$ cat src/rtl/axi_stream_pkg.sv
// Shared AXI4-Stream types and defaults for the stream buffering blocks.
package axi_stream_pkg;

    localparam int unsigned DEFAULT_DATA_WIDTH = 32;
    localparam int unsigned DEFAULT_DEPTH      = 16;

    // Legacy fixed-width beat type, still used by older blocks.
    typedef logic [31:0] data_t;

    // One stored FIFO entry at the default width: end-of-packet flag above the data.
    typedef struct packed {
        logic                          last;
        logic [DEFAULT_DATA_WIDTH-1:0] data;
    } entry_t;

    // Store-and-forward override: OPEN lets a packet drain before its TLAST arrives.
    typedef enum logic {
        REL_HOLD = 1'b0,
        REL_OPEN = 1'b1
    } rel_state_t;

endpackage

$ cat src/rtl/axi_stream_packet_fifo_if.sv
// One AXI4-Stream link; master drives payload/valid, slave drives ready.
interface axi_stream_packet_fifo_if
    import axi_stream_pkg::*;
#(
    parameter int unsigned DATA_WIDTH = DEFAULT_DATA_WIDTH
);
    logic [DATA_WIDTH-1:0] tdata;
    logic                  tlast;
    logic                  tvalid;
    logic                  tready;

    modport master (output tdata, output tlast, output tvalid, input tready);
    modport slave  (input tdata, input tlast, input tvalid, output tready);
endinterface

$ cat src/rtl/axi_stream_fifo_mem.sv
// Simple dual-port register array: synchronous write, asynchronous read, no reset.
module axi_stream_fifo_mem #(
    parameter int unsigned DEPTH = 16,
    parameter int unsigned WIDTH = 33
) (
    input  logic                     clk,
    input  logic                     we,
    input  logic [$clog2(DEPTH)-1:0] waddr,
    input  logic [WIDTH-1:0]         wdata,
    input  logic [$clog2(DEPTH)-1:0] raddr,
    output logic [WIDTH-1:0]         rdata
);
    logic [WIDTH-1:0] mem [DEPTH];

    // Storage write port.
    always_ff @(posedge clk) begin
        if (we) begin
            mem[waddr] <= wdata;
        end
    end

    assign rdata = mem[raddr];
endmodule

$ cat src/rtl/axi_stream_packet_fifo.sv
// First-word fall-through AXI4-Stream FIFO with optional store-and-forward packet mode.
module axi_stream_packet_fifo
    import axi_stream_pkg::*;
#(
    parameter int unsigned DATA_WIDTH  = DEFAULT_DATA_WIDTH,
    parameter int unsigned DEPTH       = DEFAULT_DEPTH,
    parameter int unsigned PACKET_MODE = 0
) (
    input  logic                       aclk,
    input  logic                       areset_n,
    axi_stream_packet_fifo_if.slave    s,
    axi_stream_packet_fifo_if.master   m,
    output logic [$clog2(DEPTH):0]     count,
    output logic [$clog2(DEPTH):0]     pkt_count,
    output logic                       oversize
);
    localparam int unsigned AW = $clog2(DEPTH);
    localparam int unsigned PW = AW + 1;
    localparam int unsigned EW = DATA_WIDTH + 1;

    logic [PW-1:0] wr_ptr;
    logic [PW-1:0] rd_ptr;
    logic [EW-1:0] rd_entry;
    logic          full;
    logic          empty;
    logic          wr_en;
    logic          rd_en;
    rel_state_t    rel_state;
    rel_state_t    rel_next;
    logic          set_oversize;

    assign full  = (wr_ptr[AW-1:0] == rd_ptr[AW-1:0]) && (wr_ptr[AW] != rd_ptr[AW]);
    assign empty = (wr_ptr == rd_ptr);
    assign count = wr_ptr - rd_ptr;

    assign s.tready = areset_n && !full;
    assign m.tvalid = !empty && ((PACKET_MODE == 0) || (pkt_count != '0) || (rel_state == REL_OPEN));
    assign m.tdata  = rd_entry[DATA_WIDTH-1:0];
    assign m.tlast  = rd_entry[DATA_WIDTH];

    assign wr_en = s.tvalid && s.tready;
    assign rd_en = m.tvalid && m.tready;

    axi_stream_fifo_mem #(
        .DEPTH (DEPTH),
        .WIDTH (EW)
    ) u_mem (
        .clk   (aclk),
        .we    (wr_en),
        .waddr (wr_ptr[AW-1:0]),
        .wdata ({s.tlast, s.tdata}),
        .raddr (rd_ptr[AW-1:0]),
        .rdata (rd_entry)
    );

    // Read/write pointer advance on handshakes.
    always_ff @(posedge aclk or negedge areset_n) begin
        if (!areset_n) begin
            wr_ptr <= '0;
            rd_ptr <= '0;
        end else begin
            if (wr_en) wr_ptr <= wr_ptr + PW'(1);
            if (rd_en) rd_ptr <= rd_ptr + PW'(1);
        end
    end

    // Count of stored TLAST beats, i.e. complete packets held.
    always_ff @(posedge aclk or negedge areset_n) begin
        if (!areset_n) begin
            pkt_count <= '0;
        end else begin
            unique case ({wr_en && s.tlast, rd_en && m.tlast})
                2'b10:   pkt_count <= pkt_count + PW'(1);
                2'b01:   pkt_count <= pkt_count - PW'(1);
                default: pkt_count <= pkt_count;
            endcase
        end
    end

    // Release state register.
    always_ff @(posedge aclk or negedge areset_n) begin
        if (!areset_n) begin
            rel_state <= REL_HOLD;
        end else begin
            rel_state <= rel_next;
        end
    end

    // Open the release when full with no complete packet (would deadlock); close on TLAST read.
    always_comb begin
        rel_next     = rel_state;
        set_oversize = 1'b0;
        case (rel_state)
            REL_HOLD: begin
                if ((PACKET_MODE != 0) && full && (pkt_count == '0)) begin
                    rel_next     = REL_OPEN;
                    set_oversize = 1'b1;
                end
            end
            REL_OPEN: begin
                if (rd_en && m.tlast) begin
                    rel_next = REL_HOLD;
                end
            end
            default: rel_next = REL_HOLD;
        endcase
    end

    // Sticky oversize flag, cleared only by reset.
    always_ff @(posedge aclk or negedge areset_n) begin
        if (!areset_n) begin
            oversize <= 1'b0;
        end else if (set_oversize) begin
            oversize <= 1'b1;
        end
    end
endmodule

$ cat src/flat_wrapper.sv
// flat-port wrapper written by rule: the top's interface ports become plain ports
module axi_stream_packet_fifo_flat import axi_stream_pkg::*;
#(
    parameter int unsigned DATA_WIDTH  = DEFAULT_DATA_WIDTH,
    parameter int unsigned DEPTH       = DEFAULT_DEPTH,
    parameter int unsigned PACKET_MODE = 0
)
  (aclk, areset_n, count, pkt_count, oversize, s_tdata, s_tlast, s_tvalid, s_tready, m_tdata, m_tlast, m_tvalid, m_tready);
  axi_stream_packet_fifo_if #(.DATA_WIDTH(DATA_WIDTH)) s_i ();
  axi_stream_packet_fifo_if #(.DATA_WIDTH(DATA_WIDTH)) m_i ();
  input  logic aclk;
  input  logic areset_n;
  output logic [$clog2(DEPTH):0] count;
  output logic [$clog2(DEPTH):0] pkt_count;
  output logic oversize;
  input wire logic [$bits(s_i.tdata)-1:0] s_tdata;
  input wire logic [$bits(s_i.tlast)-1:0] s_tlast;
  input wire logic [$bits(s_i.tvalid)-1:0] s_tvalid;
  output wire logic [$bits(s_i.tready)-1:0] s_tready;
  output wire logic [$bits(m_i.tdata)-1:0] m_tdata;
  output wire logic [$bits(m_i.tlast)-1:0] m_tlast;
  output wire logic [$bits(m_i.tvalid)-1:0] m_tvalid;
  input wire logic [$bits(m_i.tready)-1:0] m_tready;
  assign s_i.tdata = s_tdata;
  assign s_i.tlast = s_tlast;
  assign s_i.tvalid = s_tvalid;
  assign s_tready = s_i.tready;
  assign m_tdata = m_i.tdata;
  assign m_tlast = m_i.tlast;
  assign m_tvalid = m_i.tvalid;
  assign m_i.tready = m_tready;
  axi_stream_packet_fifo #(.DATA_WIDTH(DATA_WIDTH), .DEPTH(DEPTH), .PACKET_MODE(PACKET_MODE)) u_core (.aclk(aclk), .areset_n(areset_n), .s(s_i), .m(m_i), .count(count), .pkt_count(pkt_count), .oversize(oversize));
endmodule
$ cat config.mk
export PLATFORM = asap7
export DESIGN_NAME = axi_stream_packet_fifo_flat
export DESIGN_NICKNAME = d
export VERILOG_FILES = /design/src/rtl/axi_stream_pkg.sv /design/src/rtl/axi_stream_packet_fifo_if.sv /design/src/rtl/axi_stream_fifo_mem.sv /design/src/rtl/axi_stream_packet_fifo.sv /design/src/flat_wrapper.sv
export SDC_FILE = /design/constraint.sdc
export NUM_CORES = 1
export LEC_CHECK = 0
export ABC_AREA = 1
export CORE_MARGIN = 1.2
export CORE_UTILIZATION = 30
export CORNER = BC
export DETAILED_ROUTE_END_ITERATION = 8
export DONT_BUFFER_PORTS = 1
export GPL_TIMING_DRIVEN = 0
export PLACE_DENSITY = 0.46
export SKIP_CTS_REPAIR_TIMING = 1
export SLEW_MARGIN = 25
export SYNTH_ARGS = -nofsm -noshare
export SYNTH_HDL_FRONTEND = slang
export SYNTH_SLANG_ARGS = --single-unit
export TNS_END_PERCENT = 10
$ cat constraint.sdc
# times in ps, capacitances in fF
create_clock -name aclk -period 430 [get_ports aclk]
set_clock_uncertainty 5 [all_clocks]
set_input_delay 64.5 -clock aclk [delete_from_list [all_inputs] [get_ports aclk]]
set_output_delay 64.5 -clock aclk [all_outputs]
set_load 10 [all_outputs]
==> results of run 1 <==
## tightest hold or removal path, stage by stage
cell and delay, ps:
BUFx2 11, OA21x2 15, BUFx2 12
## synthesized netlist by cell type (all sizes together)
master,count
OR3,3
AND2,2
XNOR2,1
XOR2,18
BUF,242
AO22,3
TIEHI,1
DFFASRHQN,15
TIELO,1
OA22,8
OA21,436
INV,217
AO32,7
AND3,39
NOR3,2
AOI22,3
OR2,3
NAND2,531
NOR2,191
AO221,11
DFFHQN,528
AOI21,13
OA211,73
FA,4
AO21,440
OAI21,34
OAI22,21
## sequential cells by signal, indices dropped and copies added (netlist names)
register	cells
u_core.u_mem.mem	528
u_core.pkt_count	5
u_core.rd_ptr	5
u_core.wr_ptr	5
## cell usage in the layout, fill, tap and decap left out, types with 27 or more instances in the layout
cell	instances
BUFx3	62
OA21x2	436
INVx1	213
OAI21x1	34
NAND2x1	526
NOR2x1	187
BUFx16f	27
AO21x1	440
BUFx2	265
OA211x2	73
AND3x1	36
DFFHQNx1	528
## area by class of cell
type	instances	share of cell area [%]
Multi-Input combinational cell	1843	44.3
Sequential cell	543	40.0
Buffer	242	5.27
Clock buffer	47	3.12
Inverter	217	2.41
Tap cell	321	2.35
Timing Repair Buffer	115	2.15
Clock inverter	6	0.194
Tie cell	16	0.175
## power groups by stage
stage	Combinational, mW	Sequential (mW)	Clock [mW]
after global routing	6.08	3.97	1.61
final	5.92	3.93	1.56
after detailed placement	5.67	4.00	0
after CTS	5.69	3.93	1.56
after global placement	5.65	4.00	0
after floorplan	4.73	3.95	0
## worst max path at each step
stage,startpoint,end,slack [ps],depth (start not counted)
3_5_place_dp,u_core.rd_ptr[1]$_DFFE_PN0P_,count[1],-11,5
6_report,u_core.rd_ptr[0]$_DFFE_PN0P_,m_tdata[22],6,9
5_1_grt,u_core.rd_ptr[0]$_DFFE_PN0P_,count[1],-7,6
2_1_floorplan,u_core.rd_ptr[0]$_DFFE_PN0P_,count[1],69,6
3_3_place_gp,u_core.rd_ptr[1]$_DFFE_PN0P_,count[1],-11,5
4_1_cts,u_core.rd_ptr[1]$_DFFE_PN0P_,count[1],-101,5
## cell families (layout without fill, tap and decap cells)
logic type,Yosys count,in the layout
buf+inv,459,627
fa+ha+maj,4,4
simple gates,771,771
xor+xnor,19,19
compound gates,1049,1049
flops,543,543
other cells,2,16
## routing by layer
| layer | vias to the layer above | global-route usage, % | part of all wire, % |
|---|---|---|---|
| M7 | - | 0 | 0 |
| M6 | 0 | 0.0266 | 0.056 |
| M5 | 11 | 1.29 | 1.5 |
| M4 | 155 | 4.41 | 12 |
| M3 | 2103 | 22.7 | 46 |
| M2 | 16500 | 28.3 | 41 |
| M1 | 9634 | - | - |
## per-stage QoR
step | total power [mW] | setup slack, ps | hold slack (ps)
6_report | 11.4 | 6.25 | 4.63
3_3_place_gp | 9.65 | -11.3 | 39.0
4_1_cts | 11.2 | -101 | -45.9
3_5_place_dp | 9.67 | -11.3 | 39.0
2_1_floorplan | 8.69 | 69.3 | 38.1
5_1_grt | 11.7 | -6.68 | 0.0161
==> results by group, run 1 <==
STA
  • Final min period: 424 ps
  • RSZ-0062 raised after global routing: true
  • Worst Max-Slew Pin Slew: 218 ps
  • Hold Fails Final Rpt: 0
  • Fin Setup TNS: 0 ps
  • Final setup fails: 0
  • Slew Limit Fails: 0
  • Slew HR: 32.0%
  • Period utilization: 98.5%
  • Fmax: 2.36 GHz

Cells and area
  • Fraction of layout cells with a size suffix above 1: 31.9%
  • Register area: 160 um^2
  • Area delta synth->final: 9.19%
  • Area of the multi-input gates: 177 um^2
  • Post-layout util: 33.1%
  • ANT cells: 0
  • Post-route cell area: 399 um^2
  • Post-Layout Cell Count: 3350
  • FILL cells: 5705
  • Nets: 3049

Route
  • Post-DRT Antenna Nets: 0
  • DR vias: 28400
  • Routed wire length: 14300 um
  • Initial DRC count: 490
  • First drt pass iteration count: 4
  • M4 WL: 1660 um
  • WL/cell: 4.26 um
  • Vias per inst: 8.48
  • WL M3: 6500 um
  • Remaining DRCs: 0
  • M2 wire length: 5900 um

Yosys
  • #FFs+latches synth: 543
  • Synth top area cells: DFFHQNx1, NAND2x1, OA21x2
  • Number of synthesis warnings: 1
  • Mean Syn Cell Area: 0.128 um^2
  • Cells after synthesis: 2847
  • Post-synthesis adder-cell area fraction: 0.223%
  • Largest family of logic cells by synthesized area: compound AO/OA/AOI/OAI gates
  • Cell Area, Synth: 365 um^2
  • XOR/XNOR Fraction of Synth Area: 0.834%
  • Distinct cells, synth: 34
  • Share of Yosys cell area claimed by the top area cell type: 42.1%
  • Post-synthesis simple-gate area fraction: 18.7%
  • Area leader, netlist: DFFHQNx1
  • Register area share after synthesis: 43.7%
  • Compound-cell area share of the yosys netlist: 28.6%

Worst setup path
  • Critical path buffers and inverters: 5
  • Worst setup EP type: output pin
  • Slowest cell on crit path: DFFASRHQNx1
  • CP dominant cell by count: BUFx4f
  • CP required: 361 ps
  • Cell depth of the worst flop-to-flop path: 14
  • WP data arrival: 354 ps
  • Worst r2r src: u_core.rd_ptr[0]$_DFFE_PN0P_
  • CP startpoint kind: flip-flop
  • Max stage delay on crit path: 46 ps
  • CP Class: flip-flop to output pin
  • Worst-path cell chain: BUFx6f -> NOR2x1 -> BUFx4f -> INVx1 -> BUFx4f -> BUFx2 -> OA21x2 -> AND3x1 -> OAI22x1
  • Crit path max-delay family: buffers and inverters
  • Crit-path max FO: 10
  • R2r endpoint: u_core.pkt_count[3]$_DFFE_PN0P_
  • Flop2flop setup slack: 68 ps

Global routing
  • GRT overflow: 0
  • Tot GR Track Use: 11.7%
  • Vias in the first global route: 22600
  • Largest net degree at the start of global routing: 24
  • First-pass GRT wire length: 18200 um

Run status
  • Status: finished clean

Die
  • Row cnt: 128
  • Starting Density: 30.4%
  • Core area: 1200 um^2
  • Die Area: 1390 um^2
  • Die height: 37.3 um
  • # IOs: 83
  • Horiz. Die Dim: 37.3 um

Place
  • Placed cells: 3182
  • Placer congestion estimate: 0.607
  • HPWL Detailed: 9360 um
  • PortBufs: 0
  • Dpl cell area: 375 um^2

Clock network
  • Clk sinks: 543
  • Clock-pin slew on the worst setup and hold paths: 15 ps
  • Clock root buffer: BUFx8
  • CTS tree: built
  • TritonCTS buffer count: 30
  • Clock Path Buffers: 3
  • Clock Latency Late Sink: 79 ps
  • H-tree levels: 1

Worst hold path
  • HP Start: s_tdata[2]
  • Worst Hold End: u_core.u_mem.mem[1][2]$_DFFE_PP_
  • Hold path cells: 3
  • Hold crit path type: input pin to flip-flop

Power
  • Clock power share: 13.7%
  • Sequential share of power: 34.5%
  • Sw Pwr: 4.54 mW
  • Logic pwr share: 51.9%
  • Int Power: 6.87 mW
  • Max IR drop VDD: 0.00685 V
  • Leak: 247 nW
  • Switching share of power: 39.8%
  • PwrDens: 28600 nW/um^2

Flow run
  • MaxCap Viol Count: 0
Power figures use the tool's default switching activity.
==> run 2, diff against run 1 <==
--- a/config.mk
+++ b/config.mk
@@ -6,7 +6,7 @@
 export NUM_CORES = 1
 export LEC_CHECK = 0
 export ABC_AREA = 1
-export CORE_MARGIN = 1.2
+export CORE_MARGIN = 1.5
 export CORE_UTILIZATION = 30
 export CORNER = BC
 export DETAILED_ROUTE_END_ITERATION = 8
==> results by group, run 2 (synthesized netlist as in run 1, its figures left out) <==
Flow run
  • MaxCap Viol Count: 0

Route
  • Vias per inst: 8.46
  • Post-DRT Antenna Nets: 0
  • WL/cell: 4.25 um
  • First drt pass iteration count: 4
  • Remaining DRCs: 0
  • Initial DRC count: 513
  • DR vias: 28400
  • Routed wire length: 14300 um

Cells and area
  • Most common cell after layout, fill and taps aside: DFFHQNx1
  • Largest reg by FF count: u_core.u_mem.mem
  • Area delta synth->final: 9.50%
  • Nets: 3057
  • ANT cells: 0
  • FILL cells: 5629
  • Largest register FFs: 528
  • Most frequent cells in the layout: DFFHQNx1, NAND2x1, AO21x1
  • Fraction of layout cells with a size suffix above 1: 32.2%

Worst setup path
  • Crit-path max FO: 8
  • WP data arrival: 361 ps
  • CP startpoint kind: flip-flop
  • CP Class: flip-flop to output pin
  • CP startpoint: u_core.rd_ptr[0]$_DFFE_PN0P_
  • CP required: 361 ps
  • Worst r2r src: u_core.rd_ptr[0]$_DFFE_PN0P_
  • Worst setup EP type: output pin

Die
  • Row cnt: 128
  • Starting Density: 30.3%
  • Core area: 1210 um^2
  • Die height: 37.9 um
  • # IOs: 83
  • Die Area: 1440 um^2
  • Horiz. Die Dim: 37.9 um

Clock network
  • Clock Latency Late Sink: 82 ps
  • H-tree levels: 1
  • Clock root buffer: BUFx8
  • Clk sinks: 543
  • Clock-pin slew on the worst setup and hold paths: 18 ps
  • TritonCTS buffer count: 30
  • Clock Path Buffers: 3
  • CTS tree: built

STA
  • Fmax: 2.32 GHz
  • Worst hold slack: 1.95 ps
  • Setup WS post-layout: -0.291 ps
  • Slew Limit Fails: 0
  • Hold Fails Final Rpt: 0
  • Final setup fails: 1
  • Slew HR: 33.0%
  • Final min period: 430 ps
  • Period utilization: 100%
  • RSZ-0062 raised after global routing: true
  • Worst Max-Slew Pin Slew: 215 ps
  • Fin Setup TNS: -0.291 ps

Place
  • PortBufs: 0
  • Placer congestion estimate: 0.610
  • HPWL Detailed: 9360 um

Global routing
  • First-pass GRT wire length: 18500 um
  • Vias in the first global route: 22800
  • GRT overflow: 0
  • Largest net degree at the start of global routing: 25
  • Tot GR Track Use: 11.4%

Worst hold path
  • HP Start: s_tdata[9]
  • Hold crit path type: input pin to flip-flop

Power
  • Leak: 248 nW
  • PwrDens: 28700 nW/um^2
  • Max IR drop VDD: 0.00610 V

Run status
  • Failing checks: setup timing
  • Status: finished, violations left
==> run 2: changes by cell type in the layout (fill, tap and decap cells not counted) <==
cell	change
BUFx12	+1
INVx2	+1
BUFx3	+19
INVx6	+2
BUFx2	-9
INVx1	-1
NOR2x2	+1
NOR2x1	-1
INVx5	+1
BUFx4f	-7
INVx3	+4
==> run 2: critical path, cell delays in order (launching register included) <==
cell	delay (ps)
DFFASRHQNx1	43
BUFx6f	19
BUFx12f	17
BUFx12f	15
BUFx12f	14
NOR2x2	12
FAx1	144
==> run 2: power breakdown <==
group / leakage, nW / internal (mW) / switching, mW / total, mW
clock: 13.0 / 0.828 / 0.756 / 1.58
sequential: 77.5 / 3.43 / 0.499 / 3.93
combinational: 157 / 2.63 / 3.33 / 5.96
==> run 2: through the flow <==
stage | cells | setup WS [ps] | area (um^2) | power (mW) | utilization [%]
after global routing | 3361 | -13.4 | 400 | 11.7 | 33.2
after floorplan | 2861 | 69.3 | 366 | 8.69 | -
after detailed placement | 3182 | -16.5 | 375 | 9.67 | 31.1
after CTS | 3238 | -109 | 389 | 11.2 | 32.3
after global placement | 3182 | -14.8 | 375 | 9.65 | 31.1
final | 3361 | -0.291 | 400 | 11.5 | 33.2
==> run 2: final cells by class <==
class	instances	area, um^2	area share, %
multi-input combinational	1843	177	44.2
sequential	543	160	39.9
buffer	242	21.1	5.27
clock buffer	43	12.1	3.03
inverter	217	9.64	2.41
tap	321	9.36	2.34
timing repair buffer	123	9.32	2.33
clock inverter	13	1.39	0.346
tie	16	0.700	0.175
==> run 2: final timing paths <==
path                            depth (start not counted)                                 end  slack, ps
worst max-delay path                                    6                            count[1]       -0.3
min in group asynchronous                               4        u_core.wr_ptr[0]$_DFFE_PN0P_         14
max in group asynchronous                               4     u_core.pkt_count[3]$_DFFE_PN0P_        386
worst max register to register                         15     u_core.pkt_count[3]$_DFFE_PN0P_         55
worst min register to register                          2  u_core.u_mem.mem[13][17]$_DFFE_PP_         40
worst min-delay path                                    2   u_core.u_mem.mem[15][9]$_DFFE_PP_          2
==> run 2: routing by layer <==
metal  wire (um)  track usage (%)
M2          5750             27.1
M3          6580             22.3
M7             0                0
M5           243             1.37
M6             2                0
M4          1720             4.64
